--- src/rtl/spi_frame_master_if.sv ---
// ---------------------------------------------------------------------------
// spi_frame_master_if
//
// Bundles the upstream packet handshake, the SPI pins and the readback
// result of spi_frame_master into one port.
//
//   tx_data  [31:0]  packet {preamble, address, don't-care, value}
//   tx_valid         packet offered by the upstream controller
//   tx_ready         master can accept a packet (IDLE only)
//   SCK              SPI clock, idle low (mode 0)
//   CS               chip select, active low
//   MOSI             serial data to the slave, MSB first
//   MISO             serial data from the slave
//   rx_data          last captured read value
//   rx_valid         one-cycle pulse when rx_data updates
//   busy             high from packet accept until the inter-frame gap ends
//
// Modports:
//   master - the frame master itself
//   slave  - the environment: upstream controller plus the SPI slave
// ---------------------------------------------------------------------------
interface spi_frame_master_if #(
  parameter int RD_BITS = 12
);

  logic [31:0]        tx_data;
  logic               tx_valid;
  logic               tx_ready;
  logic               SCK;
  logic               CS;
  logic               MOSI;
  logic               MISO;
  logic [RD_BITS-1:0] rx_data;
  logic               rx_valid;
  logic               busy;

  modport master (
    input  tx_data,
    input  tx_valid,
    input  MISO,
    output tx_ready,
    output SCK,
    output CS,
    output MOSI,
    output rx_data,
    output rx_valid,
    output busy
  );

  modport slave (
    output tx_data,
    output tx_valid,
    output MISO,
    input  tx_ready,
    input  SCK,
    input  CS,
    input  MOSI,
    input  rx_data,
    input  rx_valid,
    input  busy
  );

endinterface

--- src/rtl/spi_frame_master.sv ---
// ---------------------------------------------------------------------------
// spi_frame_master
//
// SPI mode-0 master producing 32-bit command frames for the SPI slave /
// register-memory pair. A packet taken over the valid/ready handshake is
// shifted out MSB first. When the preamble marks a read, the frame is
// extended by RD_BITS clocks and the slave's reply is captured from MISO.
//
// Ports:
//   clk    - system clock, all logic on the rising edge
//   rst_n  - asynchronous active-low reset
//   bus    - spi_frame_master_if.master: handshake, SPI pins, readback
//
// Frame timing (clk cycles):
//   CS low  = CS_SETUP + 2*CLK_DIV*N + CS_HOLD, N = 32 (+RD_BITS on read)
//   CS high = GAP cycles after the frame before tx_ready returns
// All SPI pins are registered, so they are glitch free.
// ---------------------------------------------------------------------------
module spi_frame_master #(
  parameter int         CLK_DIV     = 2,
  parameter int         CS_SETUP    = 2,
  parameter int         CS_HOLD     = 2,
  parameter int         GAP         = 4,
  parameter int         RD_BITS     = 12,
  parameter logic [7:0] RD_PREAMBLE = 8'hFA
) (
  input  logic           clk,
  input  logic           rst_n,
  spi_frame_master_if.master bus
);

  // Counters reload with "length - 1" and the phase ends when they reach 0.
  localparam logic [7:0] DIV_LAST   = 8'(CLK_DIV - 1);
  localparam logic [7:0] SETUP_LAST = 8'(CS_SETUP - 1);
  localparam logic [7:0] HOLD_LAST  = 8'(CS_HOLD - 1);
  localparam logic [7:0] GAP_LAST   = 8'(GAP - 1);
  localparam logic [7:0] WR_EDGES   = 8'd32;
  localparam logic [7:0] RD_EDGES   = 8'(32 + RD_BITS);

  typedef enum logic [2:0] {
    ST_IDLE,
    ST_SETUP,
    ST_SHIFT,
    ST_HOLD,
    ST_GAP
  } state_t;

  state_t             state_reg,    state_next;
  logic [7:0]         cnt_reg,      cnt_next;
  logic [7:0]         edge_cnt_reg, edge_cnt_next;
  // Bit 31 of the packet goes straight to MOSI on accept, so only the
  // remaining 31 bits need to be held for shifting.
  logic [30:0]        data_reg,     data_next;
  logic               is_read_reg,  is_read_next;
  logic [RD_BITS-1:0] rx_shift_reg, rx_shift_next;
  logic [RD_BITS-1:0] rx_data_reg,  rx_data_next;
  logic               rx_valid_reg, rx_valid_next;
  logic               sck_reg,      sck_next;
  logic               cs_reg,       cs_next;
  logic               mosi_reg,     mosi_next;
  logic               tx_ready_reg, tx_ready_next;
  logic               busy_reg,     busy_next;

  logic [7:0]         frame_edges;

  assign frame_edges = is_read_reg ? RD_EDGES : WR_EDGES;

  // -------------------------------------------------------------------------
  // State and output registers
  // -------------------------------------------------------------------------
  always_ff @(posedge clk or negedge rst_n) begin
    if (!rst_n) begin
      state_reg    <= ST_IDLE;
      cnt_reg      <= 8'd0;
      edge_cnt_reg <= 8'd0;
      data_reg     <= '0;
      is_read_reg  <= 1'b0;
      rx_shift_reg <= '0;
      rx_data_reg  <= '0;
      rx_valid_reg <= 1'b0;
      sck_reg      <= 1'b0;
      cs_reg       <= 1'b1;
      mosi_reg     <= 1'b0;
      tx_ready_reg <= 1'b0;
      busy_reg     <= 1'b0;
    end else begin
      state_reg    <= state_next;
      cnt_reg      <= cnt_next;
      edge_cnt_reg <= edge_cnt_next;
      data_reg     <= data_next;
      is_read_reg  <= is_read_next;
      rx_shift_reg <= rx_shift_next;
      rx_data_reg  <= rx_data_next;
      rx_valid_reg <= rx_valid_next;
      sck_reg      <= sck_next;
      cs_reg       <= cs_next;
      mosi_reg     <= mosi_next;
      tx_ready_reg <= tx_ready_next;
      busy_reg     <= busy_next;
    end
  end

  // -------------------------------------------------------------------------
  // Next-state and output logic
  // -------------------------------------------------------------------------
  always_comb begin
    state_next    = state_reg;
    cnt_next      = cnt_reg;
    edge_cnt_next = edge_cnt_reg;
    data_next     = data_reg;
    is_read_next  = is_read_reg;
    rx_shift_next = rx_shift_reg;
    rx_data_next  = rx_data_reg;
    rx_valid_next = 1'b0;
    sck_next      = sck_reg;
    cs_next       = cs_reg;
    mosi_next     = mosi_reg;
    tx_ready_next = tx_ready_reg;
    busy_next     = busy_reg;

    case (state_reg)
      ST_IDLE: begin
        cs_next       = 1'b1;
        sck_next      = 1'b0;
        busy_next     = 1'b0;
        tx_ready_next = 1'b1;
        // Accept uses the registered ready, so the first edge after reset
        // only raises tx_ready.
        if (bus.tx_valid && tx_ready_reg) begin
          state_next    = ST_SETUP;
          data_next     = bus.tx_data[30:0];
          is_read_next  = (bus.tx_data[31:24] == RD_PREAMBLE);
          mosi_next     = bus.tx_data[31];
          cs_next       = 1'b0;
          busy_next     = 1'b1;
          tx_ready_next = 1'b0;
          cnt_next      = SETUP_LAST;
          edge_cnt_next = 8'd0;
        end
      end

      ST_SETUP: begin
        if (cnt_reg == 8'd0) begin
          state_next    = ST_SHIFT;
          sck_next      = 1'b1;
          edge_cnt_next = 8'd1;
          cnt_next      = DIV_LAST;
        end else begin
          cnt_next = cnt_reg - 8'd1;
        end
      end

      ST_SHIFT: begin
        if (cnt_reg != 8'd0) begin
          cnt_next = cnt_reg - 8'd1;
        end else if (sck_reg) begin
          // Falling edge: present the next bit. Zeros shift in behind the
          // command, so MOSI idles low once bit 0 has been sent.
          sck_next  = 1'b0;
          mosi_next = data_reg[30];
          data_next = {data_reg[29:0], 1'b0};
          cnt_next  = DIV_LAST;
        end else if (edge_cnt_reg == frame_edges) begin
          // The last low half-period is completed before the hold time
          // starts, so every bit gets a full SCK period inside CS.
          state_next = ST_HOLD;
          cnt_next   = HOLD_LAST;
        end else begin
          sck_next      = 1'b1;
          edge_cnt_next = edge_cnt_reg + 8'd1;
          cnt_next      = DIV_LAST;
          // edge_cnt_reg counts rising edges already made; this edge is
          // number edge_cnt_reg+1, so readback starts at edge 33.
          if (is_read_reg && (edge_cnt_reg >= WR_EDGES)) begin
            rx_shift_next = {rx_shift_reg[RD_BITS-2:0], bus.MISO};
          end
        end
      end

      ST_HOLD: begin
        if (cnt_reg == 8'd0) begin
          state_next = ST_GAP;
          cs_next    = 1'b1;
          cnt_next   = GAP_LAST;
          if (is_read_reg) begin
            rx_data_next  = rx_shift_reg;
            rx_valid_next = 1'b1;
          end
        end else begin
          cnt_next = cnt_reg - 8'd1;
        end
      end

      ST_GAP: begin
        if (cnt_reg == 8'd0) begin
          state_next    = ST_IDLE;
          busy_next     = 1'b0;
          tx_ready_next = 1'b1;
        end else begin
          cnt_next = cnt_reg - 8'd1;
        end
      end

      default: begin
        state_next = ST_IDLE;
      end
    endcase
  end

  assign bus.tx_ready = tx_ready_reg;
  assign bus.SCK      = sck_reg;
  assign bus.CS       = cs_reg;
  assign bus.MOSI     = mosi_reg;
  assign bus.rx_data  = rx_data_reg;
  assign bus.rx_valid = rx_valid_reg;
  assign bus.busy     = busy_reg;

endmodule
--- src/flat_wrapper.sv ---
// flat-port wrapper written by rule: the top's interface ports become plain ports
module spi_frame_master_flat 
#(
  parameter int         CLK_DIV     = 2,
  parameter int         CS_SETUP    = 2,
  parameter int         CS_HOLD     = 2,
  parameter int         GAP         = 4,
  parameter int         RD_BITS     = 12,
  parameter logic [7:0] RD_PREAMBLE = 8'hFA
)
  (clk, rst_n, bus_tx_data, bus_tx_valid, bus_MISO, bus_tx_ready, bus_SCK, bus_CS, bus_MOSI, bus_rx_data, bus_rx_valid, bus_busy);
  spi_frame_master_if #(.RD_BITS(RD_BITS)) bus_i ();
  input  logic clk;
  input  logic rst_n;
  input wire logic [$bits(bus_i.tx_data)-1:0] bus_tx_data;
  input wire logic [$bits(bus_i.tx_valid)-1:0] bus_tx_valid;
  input wire logic [$bits(bus_i.MISO)-1:0] bus_MISO;
  output wire logic [$bits(bus_i.tx_ready)-1:0] bus_tx_ready;
  output wire logic [$bits(bus_i.SCK)-1:0] bus_SCK;
  output wire logic [$bits(bus_i.CS)-1:0] bus_CS;
  output wire logic [$bits(bus_i.MOSI)-1:0] bus_MOSI;
  output wire logic [$bits(bus_i.rx_data)-1:0] bus_rx_data;
  output wire logic [$bits(bus_i.rx_valid)-1:0] bus_rx_valid;
  output wire logic [$bits(bus_i.busy)-1:0] bus_busy;
  assign bus_i.tx_data = bus_tx_data;
  assign bus_i.tx_valid = bus_tx_valid;
  assign bus_i.MISO = bus_MISO;
  assign bus_tx_ready = bus_i.tx_ready;
  assign bus_SCK = bus_i.SCK;
  assign bus_CS = bus_i.CS;
  assign bus_MOSI = bus_i.MOSI;
  assign bus_rx_data = bus_i.rx_data;
  assign bus_rx_valid = bus_i.rx_valid;
  assign bus_busy = bus_i.busy;
  spi_frame_master #(.CLK_DIV(CLK_DIV), .CS_SETUP(CS_SETUP), .CS_HOLD(CS_HOLD), .GAP(GAP), .RD_BITS(RD_BITS), .RD_PREAMBLE(RD_PREAMBLE)) u_core (.clk(clk), .rst_n(rst_n), .bus(bus_i));
endmodule
--- config.mk ---
export PLATFORM = asap7
export DESIGN_NAME = spi_frame_master_flat
export DESIGN_NICKNAME = d
export VERILOG_FILES = /design/src/rtl/spi_frame_master_if.sv /design/src/rtl/spi_frame_master.sv /design/src/flat_wrapper.sv
export SDC_FILE = /design/constraint.sdc
export NUM_CORES = 1
export LEC_CHECK = 0
export ABC_AREA = 1
export BUFFER_PORTS_ARGS = -buffer_cell BUFx2_ASAP7_75t_R
export CORE_MARGIN = 0.75
export CORE_UTILIZATION = 40
export CORNER = TC
export DETAILED_ROUTE_END_ITERATION = 8
export PLACE_DENSITY = 0.62
export RECOVER_POWER = 100
export SETUP_SLACK_MARGIN = 10.0
export SLEW_MARGIN = 20
export SYNTH_ARGS = -nofsm -noshare
export SYNTH_HDL_FRONTEND = slang
export SYNTH_SLANG_ARGS = --single-unit
--- constraint.sdc ---
# times in ps, capacitances in fF
create_clock -name clk -period 510 [get_ports clk]
set_input_delay 51 -clock clk [delete_from_list [all_inputs] [get_ports clk]]
set_output_delay 51 -clock clk [all_outputs]
set_load 5 [all_outputs]
==> run_results.csv, run 1 <==
group,metric,value,unit
outcome,status,"finished, final reports clean",
clocking,cts_sinks,81,
timing,setup-violations-final,0,
placed_design,hpwl,877.8,um
synth,yosys.area.top_type,"DFFASRHQNx1",
clocking,cts_resized,0,
timing,finalHoldViolations,0,
synth,synthFlopType,"DFFASRHQNx1",
routing,wl_m3,640,um
cells_and_area,num-fill-cells,904,
synth,async_flop_share,1.000,
timing,fmax,2.181,GHz
cells_and_area,drive_gt1_frac,0.1736,
floorplan,die_w,14.72,um
min_path,min_path_type,"primary input to flop",
synth,netlist_area,69.94,sq um
timing,slew_headroom,0.07345,
pwr,p_per_area,10560,nW/um^2
cells_and_area,instances_no_fill,718,
global_route,grt_pass1_vias,4444,
worst_setup_path,endpoint_kind,"flop",
placed_design,dpl.cell_count,699,
placed_design,port_buffers,53,
clocking,clock_latency,65,ps
clocking,h-tree-depth,3,
clocking,ctsLongestPathBuffers,2,
synth,synth_cell_types,31,
cells_and_area,layout_commonest_cell,"OAI21x1",
floorplan,rows,48,
cells_and_area,largest_reg_flops,31,
floorplan,initial_core_util,0.4096,
routing,drc,0,
clocking,cts_tree,"done",
routing,maxUsedRoutingLayer,"M5",
pwr,peakVddDrop,2623,uV
timing,fin_skew,4.853,ps
routing,ant_nets,0,
timing,rsz0062_at_grt,"false",
clocking,clkTransAtPathRegs,25,ps
cells_and_area,final_cell_mix,"OAI21x1, DFFASRHQNx1, TIEHIx1, AO21x1, BUFx2",
routing,wl_m2,492,um
routing,vias_per_cell,6.514,
timing,period_needed,458.5,ps
cells_and_area,postLayoutCoreUtil,0.4647,
synth,synth.area.top_cells,"DFFASRHQNx1, OAI21x1, AO21x1",
timing,tns,0,ps
timing,period_share,0.8990,
clocking,cts_made_buffers,9,
global_route,overflow,0,
placed_design,gp_congestion,0.5602,
cells_and_area,antenna_cells,0,
worst_setup_path,path_class,"flop to flop",
timing,slew_viol_final,0,
routing,drt_first_pass_iters,3,
synth,yosysTopAreaCellShare,0.4390,
synth,syn_inst,491,
floorplan,coreArea,170.8,sq um
synth,yosysSeqAreaShare,0.4390,
synth,syn_avg_cell_area,0.1424,sq um
floorplan,io_pins,54,
worst_setup_path,critical_path.max_fanout,32,
floorplan,die_h,14.72,um
pwr,p_leak,50.93,nW
worst_setup_path,worstPathRequired,567,ps
pwr,power,0.8383,mW
routing,wirelength,1262,um
routing,routed-wl-m4,75,um
timing,worst_pin_slew,296.5,ps
cells_and_area,nNetsFinal,654,
worst_setup_path,arrival,516,ps
synth,ys_ff_latch,81,
flow_run,cap_violations,0,
cells_and_area,area_growth,13.47,%
floorplan,die_area,216.8,sq um
routing,wl_per_cell,1.758,um
worst_setup_path,startpoint_type,"flop",
global_route,grt_pass1_wl,2082,um
global_route,grt_usage,0.07549,
synth,yosysWarnings,1,
clocking,cts_root_buf,"BUFx4",
routing,routed-via-count,4677,
global_route,grt_max_degree,64,
routing,drt-initial-drc-count,129,
-- synth_stat cells, types with 3 or more instances --
| master | instances |
|---|---|
| OR3x1 | 7 |
| AO21x1 | 67 |
| DFFASRHQNx1 | 81 |
| BUFx3 | 5 |
| BUFx6f | 5 |
| INVx2 | 5 |
| NAND2x1 | 23 |
| NAND3x1 | 8 |
| INVx1 | 57 |
| AND2x2 | 8 |
| INVx3 | 3 |
| NOR2x1 | 42 |
| BUFx2 | 16 |
| AOI21x1 | 8 |
| AND3x1 | 5 |
| NAND2x2 | 9 |
| OA21x2 | 5 |
| XOR2x2 | 3 |
| OAI21x1 | 120 |
-- final cells by class --
| cell class | instances | area, sq um | share of cell area |
|---|---|---|---|
| tap | 96 | 2.799 | 0.03527 |
| inverter | 65 | 2.945 | 0.03711 |
| sequential | 81 | 30.71 | 0.3869 |
| timing repair buffer | 62 | 4.549 | 0.05732 |
| multi-input combinational | 318 | 33.24 | 0.4189 |
| tie | 81 | 3.543 | 0.04464 |
| clock inverter | 2 | 0.1604 | 0.002021 |
| clock buffer | 13 | 1.414 | 0.01782 |
-- where the power goes --
group	internal [mW]	switching, mW
combinational	0.163	0.298
clock	0.0504	0.0636
sequential	0.227	0.0371
-- metrics by stage --
| stage | area (sq um) | worst slack [ps] | hold WS, ps |
|---|---|---|---|
| detailed placement | 78.27 | 86.53 | 56.50 |
| finish | 79.36 | 51.51 | 4.997 |
| global placement | 78.27 | 95.98 | 56.18 |
| floorplan | 73.44 | 215.8 | 24.33 |
| global route | 79.36 | 33.15 | 1.497 |
| CTS | 79.84 | 80.69 | 2.082 |
-- routing by layer --
layer / track usage / up-vias
M1: - / 1789
M2: 0.1721 / 2638
M3: 0.1516 / 194
M4: 0.01675 / 56
M5: 0.02970 / 0
M6: 0 / 0
M7: 0 / -
-- critical path, cell delays in order, from the launching register on --
cell         delay, ps
DFFASRHQNx1         87
AND3x1              40
INVx1               29
NOR2x1              29
AO21x2              72
NAND2x2             95
BUFx2               70
OAI21x1             16
-- logic make-up (layout without fill, tap and decap cells) --
family,count (synthesis),after routing,share of synthesized area
XOR/XNOR,4,4,0.009172
AO/OA/AOI/OAI,202,202,0.3081
buffers and inverters,91,142,0.07630
AND/OR/NAND/NOR,112,112,0.1668
flip-flops,81,81,0.4390
other,1,81,0.0006254
-- repair_timing --
action                                  CTS  global route
endpoints found under the setup margin    0             0
hold buffers                              0             2
setup buffers                             0             0
hold endpoints to repair                  0             4
-- worst paths after layout --
kind | endpoint | startpoint | slack [ps] | cells after the start
worst max-delay path | u_core.data_reg[22]$_DFFE_PN0P_ | u_core.state_reg[1]$_DFFE_PN0P_ | 52 | 7
worst min-delay path | u_core.rx_shift_reg[0]$_DFFE_PN0P_ | bus_MISO | 5 | 3
worst max register to register | u_core.data_reg[22]$_DFFE_PN0P_ | u_core.state_reg[1]$_DFFE_PN0P_ | 52 | 7
worst min register to register | u_core.bus.rx_data[11]$_DFFE_PN0P_ | u_core.rx_shift_reg[11]$_DFFE_PN0P_ | 52 | 1
max in group asynchronous | u_core.data_reg[5]$_DFFE_PN0P_ | rst_n | 357 | 4
min in group asynchronous | u_core.cnt_reg[6]$_DFFE_PN0P_ | rst_n | 8 | 3
(Power assumes the default switching activity.)
==> run 2, diff against run 1 <==
==> constraint.sdc (replaced) <==
# times in ps, capacitances in fF
create_clock -name clk -period 510 [get_ports clk]
set_input_delay 25.5 -clock clk [delete_from_list [all_inputs] [get_ports clk]]
set_output_delay 25.5 -clock clk [all_outputs]
set_load 5 [all_outputs]
==> run 2 against run 1 <==
Effect of this change: sequential share of layout area decreased by 1.3 points; via count up 4.1%; sequential power about the same; design area is 3.5% higher; critical path depth grew 1; worst hold slack gained 5.0 ps; non-clock buffer count grew 37; combinational power increased by 1%; utilization increased by 1.6 points; clock skew shrank 0.84 ps; clock power rose by 6%; global-route usage rose by 0.29 points.
==> run_results.csv, run 2 (synthesis gave the netlist of run 1 again) <==
group,metric,value,unit
cells_and_area,layout_commonest_cell,"OAI21x1",
cells_and_area,drive_gt1_frac,0.2200,
routing,drc,0,
timing,period_needed,417.2,ps
cells_and_area,area_growth,17.45,%
global_route,m4_usage,0.01805,
placed_design,hpwl,907.2,um
routing,wl_per_cell,1.718,um
outcome,status,"finished, final reports clean",
cells_and_area,antenna_cells,0,
worst_setup_path,critical_path.max_fanout,13,
cells_and_area,nNetsFinal,691,
routing,ant_nets,0,
floorplan,die_h,14.72,um
routing,drt_first_pass_iters,4,
timing,tns,0,ps
global_route,grt_util_m2,0.1746,
worst_setup_path,cpPeakStageDelay,84,ps
timing,finalHoldViolations,0,
clocking,clock_latency,65,ps
min_path,min_path_type,"primary input to flop",
placed_design,gp_congestion,0.5542,
pwr,p_per_area,10360,nW/um^2
global_route,grt_max_degree,59,
global_route,grt_pass1_wl,2169,um
timing,fmax,2.397,GHz
floorplan,die_w,14.72,um
clocking,cts_setup_buffers,0,
pwr,peakVddDrop,2553,uV
clocking,cts_tree,"done",
global_route,grt_pass1_vias,4688,
cells_and_area,instances_no_fill,755,
routing,drt-initial-drc-count,146,
floorplan,initial_core_util,0.4096,
timing,worst_pin_slew,180.0,ps
timing,rsz0062_at_grt,"false",
floorplan,die_area,216.8,sq um
timing,setup_ws,92.82,ps
timing,period_share,0.8180,
worst_setup_path,path_class,"flop to flop",
placed_design,port_buffers,53,
clocking,ctsLongestPathBuffers,2,
worst_setup_path,worstPathRequired,566,ps
timing,fin_skew,4.011,ps
flow_run,cap_violations,0,
global_route,overflow,0,
timing,slew_viol_final,0,
clocking,h-tree-depth,3,
routing,vias_per_cell,6.450,
clocking,cts_root_buf,"BUFx4",
worst_setup_path,arrival,473,ps
placed_design,pre_cts_slack,156.1,ps
worst_setup_path,startpoint_type,"flop",
clocking,cts_made_buffers,9,
floorplan,io_pins,54,
routing,wirelength,1297,um
timing,slew_headroom,0.4375,
cells_and_area,final_cell_mix,"OAI21x1, BUFx2, DFFASRHQNx1, TIEHIx1, AO21x1",
worst_setup_path,crit_chain,"NAND2x1 > NOR2x2 > NAND3x1 > NOR2x1 > NAND2x1 > INVx2 > NAND2x1 > OAI21x1",
worst_setup_path,worst_path_most_repeated_cell,"NAND2x1",
pwr,p_leak,53.77,nW
worst_setup_path,endpoint_kind,"flop",
routing,routed-via-count,4870,
cells_and_area,largest_reg_flops,31,
worst_setup_path,crit_slowest_cell,"NAND2x1",
global_route,grt_usage,0.07843,
timing,whs,10.03,ps
timing,setup-violations-final,0,
floorplan,coreArea,170.8,sq um
clocking,clkTransAtPathRegs,24,ps
global_route,m3_usage,0.1638,
placed_design,dpl.cell_count,702,
global_route,grt_busiest_layer,"M2",
floorplan,rows,48,
clocking,cts_sinks,81,
## run 2: cell types whose count changed in the layout (fill, tap and decap cells not counted), sizes merged
cell  previous run  this run
INV             67        66
BUF             75       113
## run 2: where the power goes
part | switching, mW | leakage [nW] | total, mW | internal [mW]
clock | 0.0617 | 2.17 | 0.121 | 0.0593
sequential | 0.0375 | 12.8 | 0.264 | 0.227
combinational | 0.300 | 38.8 | 0.466 | 0.166
## run 2: timing repair
item | in CTS | in global routing
hold endpoints to repair | 43 | 0
resized for setup | 0 | 0
hold buffers | 38 | 0
## run 2: cell type report
type | count | area (sq um)
tap | 96 | 2.799
timing repair buffer | 99 | 7.261
fill | 923 | 88.62
multi-input combinational | 318 | 33.14
sequential | 81 | 30.71
clock buffer | 14 | 1.648
inverter | 65 | 2.960
clock inverter | 1 | 0.08748
tie | 81 | 3.543
## run 2: worst paths after layout
check	from	to	slack, ps	depth (start not counted)
worst max-delay path	u_core.cnt_reg[0]$_DFFE_PN0P_	u_core.rx_shift_reg[11]$_DFFE_PN0P_	93	8
worst min-delay path	bus_tx_data[11]	u_core.data_reg[11]$_DFFE_PN0P_	10	5
worst max register to register	u_core.cnt_reg[0]$_DFFE_PN0P_	u_core.rx_shift_reg[11]$_DFFE_PN0P_	93	8
worst min register to register	u_core.rx_shift_reg[11]$_DFFE_PN0P_	u_core.bus.rx_data[11]$_DFFE_PN0P_	55	1
max in group asynchronous	rst_n	u_core.data_reg[23]$_DFFE_PN0P_	368	5
min in group asynchronous	rst_n	u_core.cnt_reg[6]$_DFFE_PN0P_	11	4
## run 2: per-stage QoR
stage                 util  power, mW  area (sq um)
global route        0.4810     0.8884         82.14
CTS                 0.4883     0.8741         83.38
global placement    0.4585     0.7426         78.29
detailed placement  0.4619     0.7486         78.88
finish              0.4810     0.8511         82.14
floorplan                -     0.7026         73.44
## run 2: metal layers
metal  wire length (um)  part of all wire
M2                  498              0.38
M3                  681              0.53
M4                   71             0.055
M5                   46             0.035
M6                    0                 0
M7                    0                 0
## run 2: worst max-delay path, delay by kind of cell (launching register included)
family	cells	cell delay, ps
flops	1	74
buf+inv	1	19
compound gates	1	21
simple gates	6	287
